--- config.mk ---
export PLATFORM = ihp-sg13g2
export DESIGN_NAME = sequence_generator
export DESIGN_NICKNAME = d
export VERILOG_FILES = /design/src/rtl/sequence_generator.sv
export SDC_FILE = /design/constraint.sdc
export NUM_CORES = 1
export LEC_CHECK = 0
export BUFFER_PORTS_ARGS = -buffer_cell sg13g2_buf_2
export CAP_MARGIN = 20
export CORE_UTILIZATION = 25
export DETAILED_ROUTE_END_ITERATION = 8
export SETUP_SLACK_MARGIN = 0.05
export SYNTH_ARGS = -nofsm -noshare
export SYNTH_HDL_FRONTEND = slang
export SYNTH_SLANG_ARGS = --single-unit
--- constraint.sdc ---
create_clock -name clk -period 1.1 [get_ports clk]
set_input_delay 0.11 -clock clk [delete_from_list [all_inputs] [get_ports clk]]
set_output_delay 0.11 -clock clk [all_outputs]
set_load 0.02 [all_outputs]
--- src/rtl/sequence_generator.sv ---
// Serial pattern transmitter: shifts a latched W-bit pattern out MSB-first, repeats it
// a programmable number of times with idle gaps, then pulses done.
module sequence_generator #(
    parameter int unsigned PATTERN_WIDTH = 4,
    parameter int unsigned GAP_CYCLES    = 1
) (
    input  logic                     clk,
    input  logic                     reset,
    input  logic                     start,
    input  logic [PATTERN_WIDTH-1:0] pattern,
    input  logic [3:0]               repeat_count,
    output logic                     w,
    output logic                     w_valid,
    output logic                     busy,
    output logic                     done,
    output logic [1:0]               state_out
);

    localparam int unsigned BitCntW = $clog2(PATTERN_WIDTH);
    localparam logic [BitCntW-1:0] BitLast = BitCntW'(PATTERN_WIDTH - 1);
    localparam logic [3:0] GapLoad = (GAP_CYCLES > 0) ? 4'(GAP_CYCLES - 1) : 4'd0;

    typedef enum logic [1:0] {
        StIdle  = 2'b00,
        StShift = 2'b01,
        StGap   = 2'b10,
        StDone  = 2'b11
    } state_e;

    state_e                   state_q, state_d;
    logic [PATTERN_WIDTH-1:0] shift_q, shift_d;
    logic [PATTERN_WIDTH-1:0] hold_q, hold_d;
    logic [BitCntW-1:0]       bit_cnt_q, bit_cnt_d;
    logic [3:0]               rep_q, rep_d;
    logic [3:0]               gap_q, gap_d;

    always_ff @(posedge clk or negedge reset) begin
        if (!reset) begin
            state_q   <= StIdle;
            shift_q   <= '0;
            hold_q    <= '0;
            bit_cnt_q <= '0;
            rep_q     <= '0;
            gap_q     <= '0;
        end else begin
            state_q   <= state_d;
            shift_q   <= shift_d;
            hold_q    <= hold_d;
            bit_cnt_q <= bit_cnt_d;
            rep_q     <= rep_d;
            gap_q     <= gap_d;
        end
    end

    always_comb begin
        state_d   = state_q;
        shift_d   = shift_q;
        hold_d    = hold_q;
        bit_cnt_d = bit_cnt_q;
        rep_d     = rep_q;
        gap_d     = gap_q;
        unique case (state_q)
            StIdle: begin
                if (start && repeat_count != 4'd0) begin
                    shift_d   = pattern;
                    hold_d    = pattern;
                    rep_d     = repeat_count;
                    bit_cnt_d = BitLast;
                    state_d   = StShift;
                end
            end
            StShift: begin
                shift_d   = {shift_q[PATTERN_WIDTH-2:0], 1'b0};
                bit_cnt_d = bit_cnt_q - 1'b1;
                if (bit_cnt_q == '0) begin
                    rep_d     = rep_q - 4'd1;
                    bit_cnt_d = '0;
                    if (rep_q == 4'd1) begin
                        state_d = StDone;
                    end else if (GAP_CYCLES > 0) begin
                        state_d = StGap;
                        gap_d   = GapLoad;
                    end else begin
                        // No gap: reload immediately so repetitions run back-to-back.
                        shift_d   = hold_q;
                        bit_cnt_d = BitLast;
                    end
                end
            end
            StGap: begin
                gap_d = gap_q - 4'd1;
                if (gap_q == 4'd0) begin
                    gap_d     = '0;
                    shift_d   = hold_q;
                    bit_cnt_d = BitLast;
                    state_d   = StShift;
                end
            end
            StDone: begin
                state_d = StIdle;
            end
            default: begin
                state_d = StIdle;
            end
        endcase
    end

    // Moore outputs: decoded only from registered state.
    always_comb begin
        w         = (state_q == StShift) && shift_q[PATTERN_WIDTH-1];
        w_valid   = (state_q == StShift);
        busy      = (state_q == StShift) || (state_q == StGap);
        done      = (state_q == StDone);
        state_out = state_q;
    end

endmodule
--- ihp-sg13g2_excerpts/config.mk ---
# Some lines of ihp-sg13g2/config.mk
# A value set with ?= is a default, which the design's own settings replace.
export DONT_USE_CELLS += \
sg13g2_lgcp_1 \
sg13g2_sighold \
sg13g2_slgcp_1 \
sg13g2_dfrbp_2
export CORE_MARGIN ?= 17.5
export PLACE_DENSITY ?= 0.65
export MIN_ROUTING_LAYER    ?= Metal2
export MAX_ROUTING_LAYER    ?= Metal5
--- ihp-sg13g2_excerpts/tech.lef ---
# Some lines of ihp-sg13g2/lef/sg13g2_tech.lef
LAYER Metal2
  TYPE ROUTING ;
  DIRECTION VERTICAL ;
  PITCH 0.48 ;
  WIDTH 0.20 ;
END Metal2
LAYER Metal3
  TYPE ROUTING ;
  DIRECTION HORIZONTAL ;
  PITCH 0.42 ;
  WIDTH 0.20 ;
END Metal3
LAYER Metal4
  TYPE ROUTING ;
  DIRECTION VERTICAL ;
  PITCH 0.48 ;
  WIDTH 0.20 ;
END Metal4
LAYER Metal5
  TYPE ROUTING ;
  DIRECTION HORIZONTAL ;
  PITCH 0.42 ;
  WIDTH 0.20 ;
END Metal5
# Some lines of ihp-sg13g2/lef/sg13g2_stdcell.lef
SITE CoreSite
  CLASS CORE ;
  SIZE 0.48 BY 3.78 ;
END CoreSite
--- ihp-sg13g2_excerpts/setRC.tcl ---
# Some lines of ihp-sg13g2/setRC.tcl
# Resistance in kohm and capacitance in pF, per um of wire. Final timing uses extracted values instead.
set_layer_rc -layer Metal2 -resistance 2.53519E-03 -capacitance 1.69121E-04
set_layer_rc -layer Metal3 -resistance 1.54329E-03 -capacitance 1.82832E-04
set_layer_rc -layer Metal4 -resistance 6.31424E-04 -capacitance 1.66454E-04
set_layer_rc -layer Metal5 -resistance 6.84051E-04 -capacitance 8.57431E-05
set_wire_rc -signal -resistance 2.07259E-03 -capacitance 1.73072E-04
set_wire_rc -clock -resistance 2.48603E-03 -capacitance 1.44812E-04
--- ihp-sg13g2_excerpts/cells.lib ---
/* Excerpt of the cell library that the flow read, with its values unchanged. Cells: for some kinds
   of gate, the type with the most total area after synthesis of the first run. It also covers part
   of the worst setup path after synthesis of the first run. Some of that path's arcs have their
   delay table, with only the index points near the path's slews and loads. The other tables are
   samples, cut to their first index points. Other cells, attributes and tables are omitted. */
/* ihp-sg13g2/lib/sg13g2_stdcell_typ_1p20V_25C.lib */
library (sg13g2_stdcell_typ_1p20V_25C) {
  delay_model : table_lookup;
  capacitive_load_unit (1,pf);
  leakage_power_unit : "1pW";
  time_unit : "1ns";
  voltage_unit : "1V";
  nom_temperature : 25;
  nom_voltage : 1.2;
  operating_conditions (sg13g2_stdcell_typ_1p20V_25C) {
    process : 1;
    temperature : 25;
    voltage : 1.2;
  }
  lu_table_template (TIMING_DELAY_7x7ds1) {
    variable_1 : input_net_transition;
    variable_2 : total_output_net_capacitance;
  }
  power_lut_template (passive_POWER_7x1ds1) {
    variable_1 : input_transition_time;
  }
  cell (sg13g2_a22oi_1) {
    area : 10.8486;
    cell_leakage_power : 138.865;
    pin (Y) {
      direction : "output";
      function : "!((A1*A2)+(B1*B2))";
    }
    pin (A1) {
      direction : "input";
      capacitance : 0.00310361;
      rise_capacitance : 0.00308057;
      fall_capacitance : 0.00312665;
    }
    pin (A2) {
      direction : "input";
      capacitance : 0.00309569;
      rise_capacitance : 0.00314706;
      fall_capacitance : 0.00304433;
    }
    pin (B1) {
      direction : "input";
      capacitance : 0.00303787;
      rise_capacitance : 0.00317505;
      fall_capacitance : 0.0029007;
    }
    pin (B2) {
      direction : "input";
      capacitance : 0.00301539;
      rise_capacitance : 0.00307879;
      fall_capacitance : 0.002952;
    }
  }
  cell (sg13g2_and3_1) {
    area : 12.7008;
    pin (X) {
      direction : "output";
      function : "(A*B*C)";
      timing () {
        related_pin : "C";
        timing_sense : positive_unate;
        timing_type : combinational;
        cell_rise (TIMING_DELAY_7x7ds1) {
          index_1 ("0.0186, 0.0966");
          index_2 ("0.001, 0.0234, 0.039");
          values ( \
            "0.102966, 0.178324, 0.22243", \
            "0.132, 0.208011, 0.252019" \
          );
        }
      }
    }
    pin (A) {
      direction : "input";
      capacitance : 0.00253572;
      rise_capacitance : 0.0025286;
      fall_capacitance : 0.00254283;
    }
    pin (B) {
      direction : "input";
      capacitance : 0.00251441;
      rise_capacitance : 0.00255653;
      fall_capacitance : 0.00247229;
    }
    pin (C) {
      direction : "input";
      capacitance : 0.00252248;
      rise_capacitance : 0.00257661;
      fall_capacitance : 0.00246835;
    }
  }
  cell (sg13g2_buf_8) {
    area : 23.5872;
    pin (X) {
      direction : "output";
      function : "A";
      timing () {
        related_pin : "A";
        timing_sense : positive_unate;
        timing_type : combinational;
        cell_rise (TIMING_DELAY_7x7ds1) {
          index_1 ("0.0966, 0.174, 0.3294");
          index_2 ("0.001, 0.1872");
          values ( \
            "0.0936785, 0.167695", \
            "0.118276, 0.194256", \
            "0.153844, 0.234287" \
          );
        }
      }
    }
    pin (A) {
      direction : "input";
      capacitance : 0.00856578;
      rise_capacitance : 0.00870885;
      fall_capacitance : 0.00842272;
    }
  }
  cell (sg13g2_dfrbpq_1) {
    area : 48.9888;
    cell_leakage_power : 510.516;
    pin (Q) {
      direction : "output";
      function : "IQ";
      timing () {
        related_pin : "CLK";
        timing_sense : non_unate;
        timing_type : rising_edge;
        cell_rise (TIMING_DELAY_7x7ds1) {
          index_1 ("0.0186, 0.0966");
          index_2 ("0.001, 0.0234, 0.039");
          values ( \
            "0.156312, 0.221556, 0.264872", \
            "0.193883, 0.259702, 0.303134" \
          );
        }
      }
    }
    pin (CLK) {
      direction : "input";
      capacitance : 0.00276968;
      rise_capacitance : 0.00296935;
      fall_capacitance : 0.00253673;
      internal_power () {
        rise_power (passive_POWER_7x1ds1) {
          index_1 ("0.0186, 0.0966");
          values ( \
            "0.0110468, 0.0106605" \
          );
        }
      }
    }
    pin (D) {
      direction : "input";
      capacitance : 0.00141962;
      rise_capacitance : 0.00140953;
      fall_capacitance : 0.00142972;
    }
    pin (RESET_B) {
      direction : "input";
      capacitance : 0.00508666;
      rise_capacitance : 0.00509659;
      fall_capacitance : 0.00507838;
    }
    ff (IQ,IQN) {
      clear : "RESET_B'";
      clocked_on : "CLK";
      next_state : "D";
    }
  }
  cell (sg13g2_nand2b_1) {
    area : 9.072;
    cell_leakage_power : 128.618;
    pin (Y) {
      direction : "output";
      function : "!(!A_N*B)";
    }
    pin (A_N) {
      direction : "input";
      capacitance : 0.00224218;
      rise_capacitance : 0.0022721;
      fall_capacitance : 0.00221226;
    }
    pin (B) {
      direction : "input";
      capacitance : 0.00302537;
      rise_capacitance : 0.00314371;
      fall_capacitance : 0.00290704;
    }
  }
  cell (sg13g2_nand2b_2) {
    area : 14.5152;
    pin (Y) {
      direction : "output";
      function : "!(!A_N*B)";
      timing () {
        related_pin : "B";
        timing_sense : negative_unate;
        timing_type : combinational;
        cell_fall (TIMING_DELAY_7x7ds1) {
          index_1 ("0.0186, 0.0966");
          index_2 ("0.001, 0.0468, 0.078");
          values ( \
            "0.0274965, 0.129096, 0.195818", \
            "0.0485484, 0.170376, 0.237851" \
          );
        }
      }
    }
    pin (A_N) {
      direction : "input";
      capacitance : 0.00219968;
      rise_capacitance : 0.00223209;
      fall_capacitance : 0.00216728;
    }
    pin (B) {
      direction : "input";
      capacitance : 0.00561566;
      rise_capacitance : 0.00570838;
      fall_capacitance : 0.00552294;
    }
  }
  cell (sg13g2_nor2_1) {
    area : 7.2576;
    cell_leakage_power : 82.9235;
    pin (Y) {
      direction : "output";
      function : "!(A+B)";
    }
    pin (A) {
      direction : "input";
      capacitance : 0.00304068;
      rise_capacitance : 0.00301218;
      fall_capacitance : 0.00306918;
    }
    pin (B) {
      direction : "input";
      capacitance : 0.00291906;
      rise_capacitance : 0.00299277;
      fall_capacitance : 0.00284534;
    }
  }
  cell (sg13g2_nor4_2) {
    area : 21.7728;
    pin (Y) {
      direction : "output";
      function : "!(A+B+C+D)";
      timing () {
        related_pin : "C";
        timing_sense : negative_unate;
        timing_type : combinational;
        cell_rise (TIMING_DELAY_7x7ds1) {
          index_1 ("0.0186, 0.0966");
          index_2 ("0.001, 0.0468");
          values ( \
            "0.0914896, 0.366506", \
            "0.115165, 0.392629" \
          );
        }
      }
    }
    pin (A) {
      direction : "input";
      capacitance : 0.00575888;
      rise_capacitance : 0.00569235;
      fall_capacitance : 0.0058254;
    }
    pin (B) {
      direction : "input";
      capacitance : 0.00571716;
      rise_capacitance : 0.00569981;
      fall_capacitance : 0.0057345;
    }
    pin (C) {
      direction : "input";
      capacitance : 0.00567206;
      rise_capacitance : 0.00570015;
      fall_capacitance : 0.00564397;
    }
    pin (D) {
      direction : "input";
      capacitance : 0.00553397;
      rise_capacitance : 0.00571868;
      fall_capacitance : 0.00534926;
    }
  }
  cell (sg13g2_o21ai_1) {
    area : 9.072;
    cell_leakage_power : 126.64;
    pin (Y) {
      direction : "output";
      function : "!((A1+A2)*B1)";
    }
    pin (A1) {
      direction : "input";
      capacitance : 0.00337155;
      rise_capacitance : 0.00346418;
      fall_capacitance : 0.00327892;
    }
    pin (A2) {
      direction : "input";
      capacitance : 0.0033406;
      rise_capacitance : 0.00352754;
      fall_capacitance : 0.00315366;
    }
    pin (B1) {
      direction : "input";
      capacitance : 0.00320963;
      rise_capacitance : 0.00329962;
      fall_capacitance : 0.00311964;
    }
  }
  cell (sg13g2_or2_1) {
    area : 9.072;
    pin (X) {
      direction : "output";
      function : "(A+B)";
      timing () {
        related_pin : "A";
        timing_sense : positive_unate;
        timing_type : combinational;
        cell_rise (TIMING_DELAY_7x7ds1) {
          index_1 ("0.0966, 0.174, 0.3294");
          index_2 ("0.001, 0.0234");
          values ( \
            "0.0935304, 0.160028", \
            "0.117497, 0.184864", \
            "0.152188, 0.221451" \
          );
        }
      }
    }
    pin (A) {
      direction : "input";
      capacitance : 0.00246875;
      rise_capacitance : 0.0024593;
      fall_capacitance : 0.00247819;
    }
    pin (B) {
      direction : "input";
      capacitance : 0.00229712;
      rise_capacitance : 0.00234896;
      fall_capacitance : 0.00224527;
    }
  }
}
# == Word-level counts from Yosys, hierarchy flattened ==
# Cells that the tools add are included.
# op_classes
n_shift,0
bitwise,0
div,0
n_mux,19
magnitude_cmp,0
n_eq_ne,8
n_addsub,3
reduce_logical,15
n_mul,0
# op_table
operator,count
$mux 4,7
$pmux 4 s2,2
$mux 2,6
$pmux 4 s3,1
$reduce_and 3->1,4
$pmux 2 s4,1
$sub 4x1->4 const B,2
$ne 2x2->1 const B,3
$pmux 2 s3,1
$eq 2x2->1 const B,2
$eq 4x1->1 const B,1
$logic_not 2->1,2
$logic_not 4->1,1
$reduce_bool 2->1,2
$reduce_bool 4->1,1
$reduce_bool 3->1,1
$eq 2x1->1 const B,1
$logic_and 1x1->1,2
$ne 2x1->1 const B,1
$reduce_and 2->1,1
$sub 2x1->2 const B,1
$logic_or 1x1->1,1
$mux 1,1
# word_totals
romBits,0
register_bits,20
mem_count,0
mem_bits_rw,0
latch_bits,0

# == Logic depth before layout (Yosys ltp) ==
# Gate-level depths: netlist of the first run.
# logic_depth
word_depth,4
mapped_depth,7

# == Worst setup path before layout of the first run ==
# No wires, ideal clock.
# synth_timing
kind,flip-flop to flip-flop
startpoint,register state_q[0] (netlist: state_out[0])
endpoint,register state_q[0] (netlist: state_out[0])
t_required_ns,0.982
stages_incl_launch_ff,7
setup_slack_ns,0.100
arrival_ns,0.882
cell_sequence,dfrbpq_1 buf_8 nand2b_2 buf_4 nor4_2 or2_1 and3_1
# synth_between
elab_chain_len,3
# synth_lines
element,line_no,text
start: declaration,30,"state_e state_q, state_d;"
start signal: assignment,39,state_q <= StIdle;
start signal: assignment,46,state_q <= state_d;
$eq 2x2->1 (tied with other cells),62,unique case (state_q)
$ne 2x2->1 (no line) or $ne 2x1->1 (tied branches),-,
$reduce_and 3->1 (no line),-,
# Parallel ways exist; a longest one is shown, timed or not.
# A chain may end at the register's enable or synchronous reset.

# == Final worst setup path of the first run ==
# layout_timing
startpoint,register state_q[1] (netlist: state_out[1])
endpoint,register gap_q[1]
# layout_between
elab_chain_len,3
# layout_lines
element,line_no,text
$eq 2x1->1 or $eq 2x2->1 (tied branches),62,
$ne 2x2->1 (no line) (tied with other cells),-,
$reduce_and 3->1 (no line),-,
end signal: assignment,51,gap_q <= gap_d;
end: declaration,35,"logic [3:0] gap_q, gap_d;"
# Parallel ways exist; a longest one is shown, timed or not.

# == The excerpt's cells in the synthesized netlist of the first run ==
# synth_cells_by_type
lib_cell,count,total_area_um2
dfrbpq_1,20,979.8
o21ai_1,18,163.3
nor2_1,15,108.9
nor4_2,4,87.1
nand2b_1,8,72.6
a22oi_1,6,65.1
buf_8,2,47.2
or2_1,3,27.2
nand2b_2,1,14.5
and3_1,1,12.7
other types (19),65,609.6
all cells,143,2187.9

# == Slew, load and delay along the worst setup path after synthesis of the first run ==
# No wires, ideal clock.
# synth_path_start
kind,flip-flop to flip-flop
launch_clock_arrival_ns,0.0000
# synth_arcs
lib_cell,arc,edges,input_slew_ns,load_cap_pF,cell_delay_ns
dfrbpq_1,CLK to Q,rise to rise,0.0000,0.0287,0.2272
buf_8,A to X,rise to rise,0.1244,0.0277,0.1132
nand2b_2,B to Y,rise to fall,0.0320,0.0036,0.0370
buf_4,A to X,fall to fall,0.0287,0.0346,0.0906
nor4_2,C to Y,fall to rise,0.0411,0.0148,0.1816
or2_1,A to X,rise to rise,0.1858,0.0026,0.1249
and3_1,C to X,rise to rise,0.0277,0.0014,0.1078
# synth_path_end
arrival_ns,0.8823
t_required_ns,0.9820
setup_slack_ns,0.0997

==> results of run 1 <==
[metrics by stage]
stage | setup WS [ns] | hold WS [ns] | utilization | area [µm²] | std cells
6_report | 0.127 | 0.126 | 0.291 | 2460 | 173
5_1_grt | 0.0403 | 0.116 | 0.291 | 2460 | 173
4_1_cts | 0.0553 | 0.121 | 0.287 | 2430 | 172
3_5_place_dp | 0.0788 | 0.282 | 0.277 | 2340 | 165
3_3_place_gp | 0.0609 | 0.276 | 0.277 | 2340 | 165
2_1_floorplan | 0.0997 | 0.207 | - | 2190 | 143
[layout make-up]
type,instances,area (µm²)
Sequential cell,20,983
Inverter,12,67.1
Clock buffer,5,72.6
Multi-Input combinational cell,104,1040
Fill cell,593,5990
Timing Repair Buffer,32,294
[power groups by stage]
stage | Combinational, mW | Clock, mW | Sequential (mW)
6_report | 1.30 | 0.324 | 1.57
5_1_grt | 1.46 | 0.366 | 1.59
4_1_cts | 1.26 | 0.332 | 1.55
3_5_place_dp | 1.23 | 0 | 1.57
3_3_place_gp | 1.22 | 0 | 1.56
2_1_floorplan | 0.942 | 0 | 1.53
[cells in the mapped netlist, types with 2 or more instances]
master	instances
and2_1	3
nor2_1	15
a21oi_1	6
or2_1	3
nand4_1	2
nor3_1	8
buf_8	2
mux2_1	2
nor2b_1	3
nand3_1	4
nand2b_1	8
a21oi_2	2
nand2_1	9
inv_1	11
nor4_2	4
buf_2	3
o21ai_1	18
a21o_1	4
dfrbpq_1	20
a22oi_1	6
buf_4	2
[cells in the final DEF (no fill, tap or decap)]
cell type	n
buf_4	6
nand4_1	2
or2_1	3
nor4_2	4
nand2b_2	1
dfrbpq_1	18
buf_1	9
a22oi_1	6
nor2b_2	1
a221oi_1	1
nand3b_1	1
or4_1	1
dfrbpq_2	2
buf_8	1
a21oi_2	3
nand3_1	4
inv_2	1
and2_1	3
inv_1	11
nor2b_1	3
mux2_1	2
a21oi_1	5
a21o_1	4
nor4_1	1
nor3_1	8
nand2_1	9
nor2_1	15
buf_2	21
nand2b_1	8
o21ai_1	18
and3_1	1
[routing by layer]
| metal | vias up | global-route usage | wire length (µm) |
|---|---|---|---|
| Metal2 | 530 | 0.0898 | 2240 |
| Metal4 | 0 | 0 | 75 |
| Metal3 | 15 | 0.0654 | 2000 |
| Metal1 | 571 | - | - |
| Metal5 | - | 0 | 0 |
[state kept, by name, summed over array words and instances, names as in the netlist]
register,flops
gap_q,4
rep_q,4
bit_cnt_q,2
state_out,2
hold_q,4
shift_q,4
[logic make-up after synthesis]
kind of cell,count (synthesis),synth area share
AO/OA/AOI/OAI,37,0.172
buffers and inverters,19,0.0780
flip-flops,20,0.448
multiplexers,2,0.0166
AND/OR/NAND/NOR,65,0.285
[worst reg2reg max path: stages, from the launching register on]
cell      delay (ns)
dfrbpq_2        0.21
nand2b_2        0.14
buf_1           0.10
nor4_2          0.14
buf_2           0.13
nor3_1          0.05
o21ai_1         0.07
[how the worst max path moves through the flow]
| stage | cells past startpoint | slack (ns) | end |
|---|---|---|---|
| finish | 6 | 0.13 | gap_q[1] |
| detailed placement | 5 | 0.08 | rep_q[3] |
| floorplan | 6 | 0.1 | state_out[0] |
| global placement | 5 | 0.06 | rep_q[3] |
| global route | 6 | 0.04 | gap_q[1] |
| CTS | 4 | 0.06 | w |
[repair_timing]
action	CTS	global route
resized for setup	0	8
pin swaps	0	2
endpoints found under the setup margin	1	17
setup buffers	2	1
==> run_results.csv, run 1 <==
group,metric,value,unit
route,wl_per_cell,25.0,µm
status,status,"finished, final reports clean",
clock_network,path_clk_slew,0.04,ns
worst_setup_path,critPathKind,"reg2reg",
finish,area_growth,12.4,%
global_routing,grt_pass1_vias,1156,
worst_setup_path,r2r_cells,6,
timing,skew,0.00579,ns
worst_setup_path,cp.arrival,1.04,ns
min_path,holdCritPathClass,"in2reg",
worst_setup_path,crit_slowest_cell,"dfrbpq_2",
clock_network,htreeDepth,2,
clock_network,cts.sinks,20,
yosys,yosysTopAreaCell,"dfrbpq_1",
route,drc_errors,0,
route,wl,4320,µm
yosys,yosysWarnings,1,
pwr,powerDensity,1300,mW/mm²
pwr,p_clk_frac,0.102,
finish,drive_gt1_frac,0.231,
yosys,ys.flop_type,"dfrbpq_1",
route,vias_per_cell,6.45,
timing,rsz0062_at_grt,"true",
yosys,avgSynthCellArea,15.3,µm²
pwr,power.switching,1.04,mW
worst_setup_path,cp_top_family,"simple AND/OR/NAND/NOR gates",
finish,n_antenna_cell,0,
finish,fin_nets,186,
floorplan,die_w,129,µm
placement,gp_congestion,0.463,
yosys,syn_nets,154,
yosys,synth_cell_types,29,
timing,hold_viol_final,0,
timing,drv_fanout,0,
pwr,power,3.19,mW
route,drtIter0Drc,78,
timing,setup_viol,0,
global_routing,overflow,0,
yosys,netlist_instances,143,
global_routing,grt_usage,0.0381,
pwr,p_int,2.15,mW
timing,tightest_slew,0.242,ns
floorplan,nWellTaps,0,
clock_network,cts_buffers,5,
floorplan,die_area,0.0165,mm²
clock_network,clk_latency,0.19,ns
yosys,syn_area,0.00219,mm²
floorplan,io_pins,17,
yosys,synth_seq_cells,20,
yosys,synth.area.top_cells,"dfrbpq_1, o21ai_1, nor2_1",
route,ant_nets,0,
global_routing,antenna_found_initial,0,
pwr,ir_worst_vdd,9.47,mV
worst_setup_path,reg2reg_to,"gap_q[1]",
min_path,worstHoldStart,"pattern[0]",
route,vias,1116,
clock_network,cts_buffer_depth,2,
timing,drv_slew,0,
min_path,hold_depth,3,
min_path,min_to,"hold_q[0]",
route,drt_pass1_iterations,4,
job,cap_violations,0,
timing,maxSlewHeadroom,0.903,
floorplan,chipHeight,129,µm
worst_setup_path,cp.buffers_inverters,2,
global_routing,grt_max_degree,9,
floorplan,start_util,0.259,
clock_network,ctsHoldBuffers,0,
pwr,p_leak,381,nW
worst_setup_path,worstSetupEndpointType,"flop",
placement,dp_hpwl,3250,µm
pwr,power.share.switching,0.327,
pwr,seqPwrFrac,0.491,
worst_setup_path,crit_path_max_incr_delay,0.21,ns
yosys,yosysSeqAreaShare,0.448,
worst_setup_path,critPathRequiredTime,1.16,ns
worst_setup_path,critPathLaunchType,"flop",
clock_network,cts-root-buf,"buf_4",
timing,tns,0,ns
worst_setup_path,crit_fanout,7,
floorplan,row_count,24,
global_routing,grt_first_pass_wirelength,6960,µm
timing,fin_crit,0.973,ns
timing,max_freq,1.03,GHz
worst_setup_path,path_cells,"nand2b_2 > buf_1 > nor4_2 > buf_2 > nor3_1 > o21ai_1",
timing,period_share,0.885,
placement,port_buffers,16,
worst_setup_path,startpoint,"state_out[1]",
pwr,combinationalPowerShare,0.408,
yosys,synth_top_area_frac,0.448,
floorplan,core_area,0.00845,mm²
clock_network,cts_tree,"built",
worst_setup_path,rr_startpoint,"state_out[1]",
worst_setup_path,ff2ff_setup_slack,0.13,ns
(Power assumes the default switching activity.)
==> run 2, diff against run 1 <==
- CORE_AREA: default -> 18 18 81 84
- CORE_UTILIZATION: 25 -> default
- DIE_AREA: default -> 0 0 99 102
- PLACE_DENSITY: default -> 0.79
==> run_results.csv, run 2 (same netlist as run 1, synthesis figures left out) <==
group,metric,value,unit
status,status,"finished, final reports clean",
timing,tightest_slew,0.238,ns
finish,final_cell_mix,"buf_2, o21ai_1, dfrbpq_1, nor2_1",
global_routing,busiest_layer,"Metal2",
worst_setup_path,critPathLaunchType,"flop",
clock_network,cts-root-buf,"buf_2",
timing,max_freq,1.02,GHz
clock_network,path_clk_slew,0.06,ns
clock_network,cts_buffer_depth,2,
timing,maxSlewHeadroom,0.905,
global_routing,grt_use_metal2,0.157,
pwr,p_leak,110,nW
floorplan,nWellTaps,0,
timing,drv_slew,0,
global_routing,antenna_found_initial,0,
finish,multi_input_area,0.00105,mm²
floorplan,die_area,0.0101,mm²
global_routing,grt_first_pass_wirelength,6460,µm
timing,skew,0.0102,ns
job,cap_violations,0,
timing,whs,0.110,ns
clock_network,clk_latency,0.20,ns
global_routing,grt_usage,0.0591,
global_routing,grt_use_metal4,0,
finish,drive_gt1_frac,0.237,
timing,setup_viol,0,
global_routing,overflow,0,
finish,fin_nets,186,
timing,tns,0,ns
worst_setup_path,critPathRequiredTime,1.15,ns
finish,fill_cells,221,
timing,period_share,0.893,
finish,area_growth,11.2,%
pwr,powerDensity,1270,mW/mm²
floorplan,start_util,0.546,
floorplan,io_pins,17,
floorplan,chipHeight,102,µm
worst_setup_path,critPathKind,"reg2reg",
timing,hold_viol_final,0,
placement,dp_hpwl,3090,µm
timing,rsz0062_at_grt,"true",
min_path,holdCritPathClass,"in2reg",
route,wl_per_cell,23.6,µm
finish,mostFrequentLayoutCell,"buf_2",
timing,fin_crit,0.982,ns
finish,n_antenna_cell,0,
placement,gp_congestion,0.467,
clock_network,htreeDepth,2,
global_routing,grt_pass1_vias,1062,
route,vias_per_cell,6.69,
route,drt_pass1_iterations,4,
global_routing,grt_max_degree,9,
finish,seqCellArea,987,µm²
clock_network,cts.sinks,20,
floorplan,row_count,17,
route,vias,1157,
worst_setup_path,worstSetupEndpointType,"flop",
floorplan,core_area,0.00401,mm²
worst_setup_path,crit_fanout,5,
global_routing,gr-usage-metal3,0.0870,
finish,finalCoreUtilization,0.607,
route,drtIter0Drc,123,
timing,drv_fanout,0,
route,ant_nets,0,
clock_network,cts_buffers,5,
worst_setup_path,cp.arrival,1.03,ns
route,wl,4090,µm
floorplan,die_w,99,µm
clock_network,cts_tree,"built",
route,drc_errors,0,
placement,port_buffers,16,
pwr,ir_worst_vdd,6.67,mV
run 2: worst max-delay path: stages, from the launching register on:
cell and delay (ns):
dfrbpq_2 0.22, nor4_2 0.16, nand2b_2 0.15, buf_2 0.11, a21oi_2 0.07, nor4_2 0.14
run 2: metrics by stage:
step / area [µm²] / power (mW) / setup WS, ns / instances
2_1_floorplan: 2190 / 2.47 / 0.0997 / 143
3_3_place_gp: 2340 / 2.74 / 0.0869 / 164
3_5_place_dp: 2340 / 2.79 / 0.0477 / 164
4_1_cts: 2390 / 3.03 / 0.0686 / 169
5_1_grt: 2430 / 3.28 / 0.0373 / 173
6_report: 2430 / 3.09 / 0.118 / 173
run 2: path summary, 6_finish.rpt:
path                       startpoint            to  slack, ns  cells after the start
setup / recovery             gap_q[0]    shift_q[1]       0.12                      5
hold / removal             pattern[3]     hold_q[3]       0.11                      3
setup reg to reg             gap_q[0]    shift_q[1]       0.12                      5
hold reg to reg             hold_q[3]     hold_q[3]       0.29                      2
max in group asynchronous       reset  bit_cnt_q[1]       0.66                      2
min in group asynchronous       reset     hold_q[2]       0.14                      1
run 2: area by class of cell:
class	count	area share
multi-input combinational	104	0.431
sequential	20	0.406
timing repair buffer	32	0.117
inverter	12	0.0276
clock buffer	5	0.0186
run 2: what timing repair did:
action,4_1_cts,5_1_grt
pin swaps,0,2
hold buffers,0,0
setup buffers,0,4
resized for setup,3,6
setup endpoints to repair,5,11
run 2: routing by layer:
layer   routed length (µm)  share of wire
Metal5                   0              0
Metal2                2190           0.53
Metal4                 166          0.041
Metal3                1740           0.42
run 2: where the power goes:
group	switching [mW]	total [mW]	internal [mW]
Clock	0.149	0.239	0.0904
Combinational	0.720	1.28	0.565
Sequential	0.172	1.57	1.39
==> run 3, diff against run 2 <==
- CORE_AREA: 18 18 81 84 -> default
- CORE_UTILIZATION: default -> 55
- DIE_AREA: 0 0 99 102 -> default
- PLACE_DENSITY: 0.79 -> 0.78
==> run_results.csv, run 3 (same netlist as run 1, synthesis figures left out) <==
group,metric,value,unit
status,status,"finished, final reports clean",
worst_setup_path,reg2reg_to,"rep_q[2]",
timing,fin_crit,0.994,ns
pwr,p_leak,90.7,nW
min_path,holdCritPathClass,"in2reg",
route,wl_per_cell,23.8,µm
worst_setup_path,critPathKind,"reg2reg",
clock_network,cts_buffers,5,
finish,instances_no_fill,179,
timing,skew,0.00683,ns
timing,whs,0.118,ns
clock_network,clk_latency,0.20,ns
timing,maxSlewHeadroom,0.904,
timing,tightest_slew,0.242,ns
timing,drv_fanout,0,
worst_setup_path,ff2ff_setup_slack,0.11,ns
finish,final_cell_mix,"buf_2, o21ai_1, dfrbpq_1, nor2_1, buf_1",
min_path,worstHoldStart,"pattern[0]",
floorplan,start_util,0.580,
route,drt_pass1_iterations,4,
timing,max_freq,1.01,GHz
clock_network,path_clk_slew,0.05,ns
route,vias_per_cell,6.51,
route,ant_nets,0,
global_routing,overflow,0,
pwr,powerDensity,1260,mW/mm²
route,vias,1165,
finish,drive_gt1_frac,0.246,
floorplan,row_count,16,
clock_network,cts_buffer_depth,2,
worst_setup_path,cp.arrival,1.06,ns
route,top_layer,"Metal5",
timing,period_share,0.903,
pwr,ir_worst_vdd,8.90,mV
finish,mostFrequentLayoutCell,"buf_2",
route,wl_metal3,1770,µm
placement,dp.cells,166,
clock_network,cts_tree,"built",
finish,area_growth,14.8,%
timing,hold_viol_final,0,
route,wl,4260,µm
finish,fin_nets,192,
clock_network,htreeDepth,2,
global_routing,grt_usage,0.0677,
route,drtIter0Drc,97,
worst_setup_path,crit_fanout,6,
worst_setup_path,rr_startpoint,"bit_cnt_q[0]",
min_path,min_to,"hold_q[0]",
floorplan,die_w,98.1,µm
route,drc_errors,0,
finish,n_antenna_cell,0,
clock_network,cts-root-buf,"buf_2",
worst_setup_path,r2r_cells,5,
placement,gp_congestion,0.490,
worst_setup_path,critPathRequiredTime,1.17,ns
floorplan,die_area,0.00962,mm²
timing,setup_viol,0,
floorplan,nWellTaps,0,
timing,tns,0,ns
timing,drv_slew,0,
floorplan,core_area,0.00377,mm²
worst_setup_path,worstSetupEndpointType,"flop",
global_routing,antenna_found_initial,0,
route,metal4WireLength,167,µm
min_path,hold_depth,3,
placement,dp_hpwl,3200,µm
floorplan,chipHeight,98.1,µm
clock_network,cts.sinks,20,
finish,fill_cells,208,
global_routing,grt_first_pass_wirelength,6880,µm
worst_setup_path,critPathLaunchType,"flop",
floorplan,io_pins,17,
job,cap_violations,0,
finish,finalCoreUtilization,0.666,
timing,rsz0062_at_grt,"true",
global_routing,grt_max_degree,9,
global_routing,grt_pass1_vias,1147,
pwr,power,3.17,mW
placement,port_buffers,16,
route,wl_metal2,2320,µm
[run 3: cell types whose count changed in the layout (fill, tap and decap cells not counted), sizes merged]
cell | previous run | this run
buf | 37 | 43
[run 3: area by class of cell]
type / count / area [µm²] / share of cell area
Clock buffer: 5 / 45.4 / 0.0181
Inverter: 12 / 67.1 / 0.0267
Timing Repair Buffer: 38 / 357 / 0.142
Sequential cell: 20 / 985 / 0.392
Multi-Input combinational cell: 104 / 1060 / 0.421
[run 3: per-layer routing]
| layer | global-route usage | vias up |
|---|---|---|
| Metal1 | - | 580 |
| Metal2 | 0.184 | 541 |
| Metal3 | 0.0983 | 42 |
| Metal4 | 0 | 2 |
| Metal5 | 0 | - |
[run 3: per-stage QoR]
step | instance area, µm² | setup WS, ns
4_1_cts | 2430 | 0.0577
3_3_place_gp | 2360 | 0.100
3_5_place_dp | 2360 | 0.0441
2_1_floorplan | 2190 | 0.0997
6_report | 2510 | 0.106
5_1_grt | 2510 | 0.00683
[run 3: power breakdown]
group	switching, mW	internal (mW)
logic	0.773	0.608
registers	0.155	1.39
clock network	0.149	0.0904
[run 3: repair_timing]
item                                   4_1_cts  5_1_grt
gates resized for setup                      1       10
endpoints found under the hold margin        0        0
hold buffers                                 0        0
pin swaps                                    0        4
setup buffers                                2        6
setup endpoints to repair                    3       18
[run 3: worst max-delay path by stage]
stage,start,to,cells after the start
final,bit_cnt_q[0],rep_q[2],5
after global placement,repeat_count[2],rep_q[3],5
after detailed placement,state_out[1],bit_cnt_q[0],4
after CTS,state_out[0],rep_q[3],6
after global routing,state_out[0],shift_q[0],6
after floorplan,state_out[0],state_out[0],6
[run 3: critical path: stages, from the launching register on]
cell and delay (ns):
dfrbpq_1 0.23, nor2_1 0.19, a22oi_1 0.11, buf_2 0.12
o21ai_1 0.10, nor2b_1 0.12
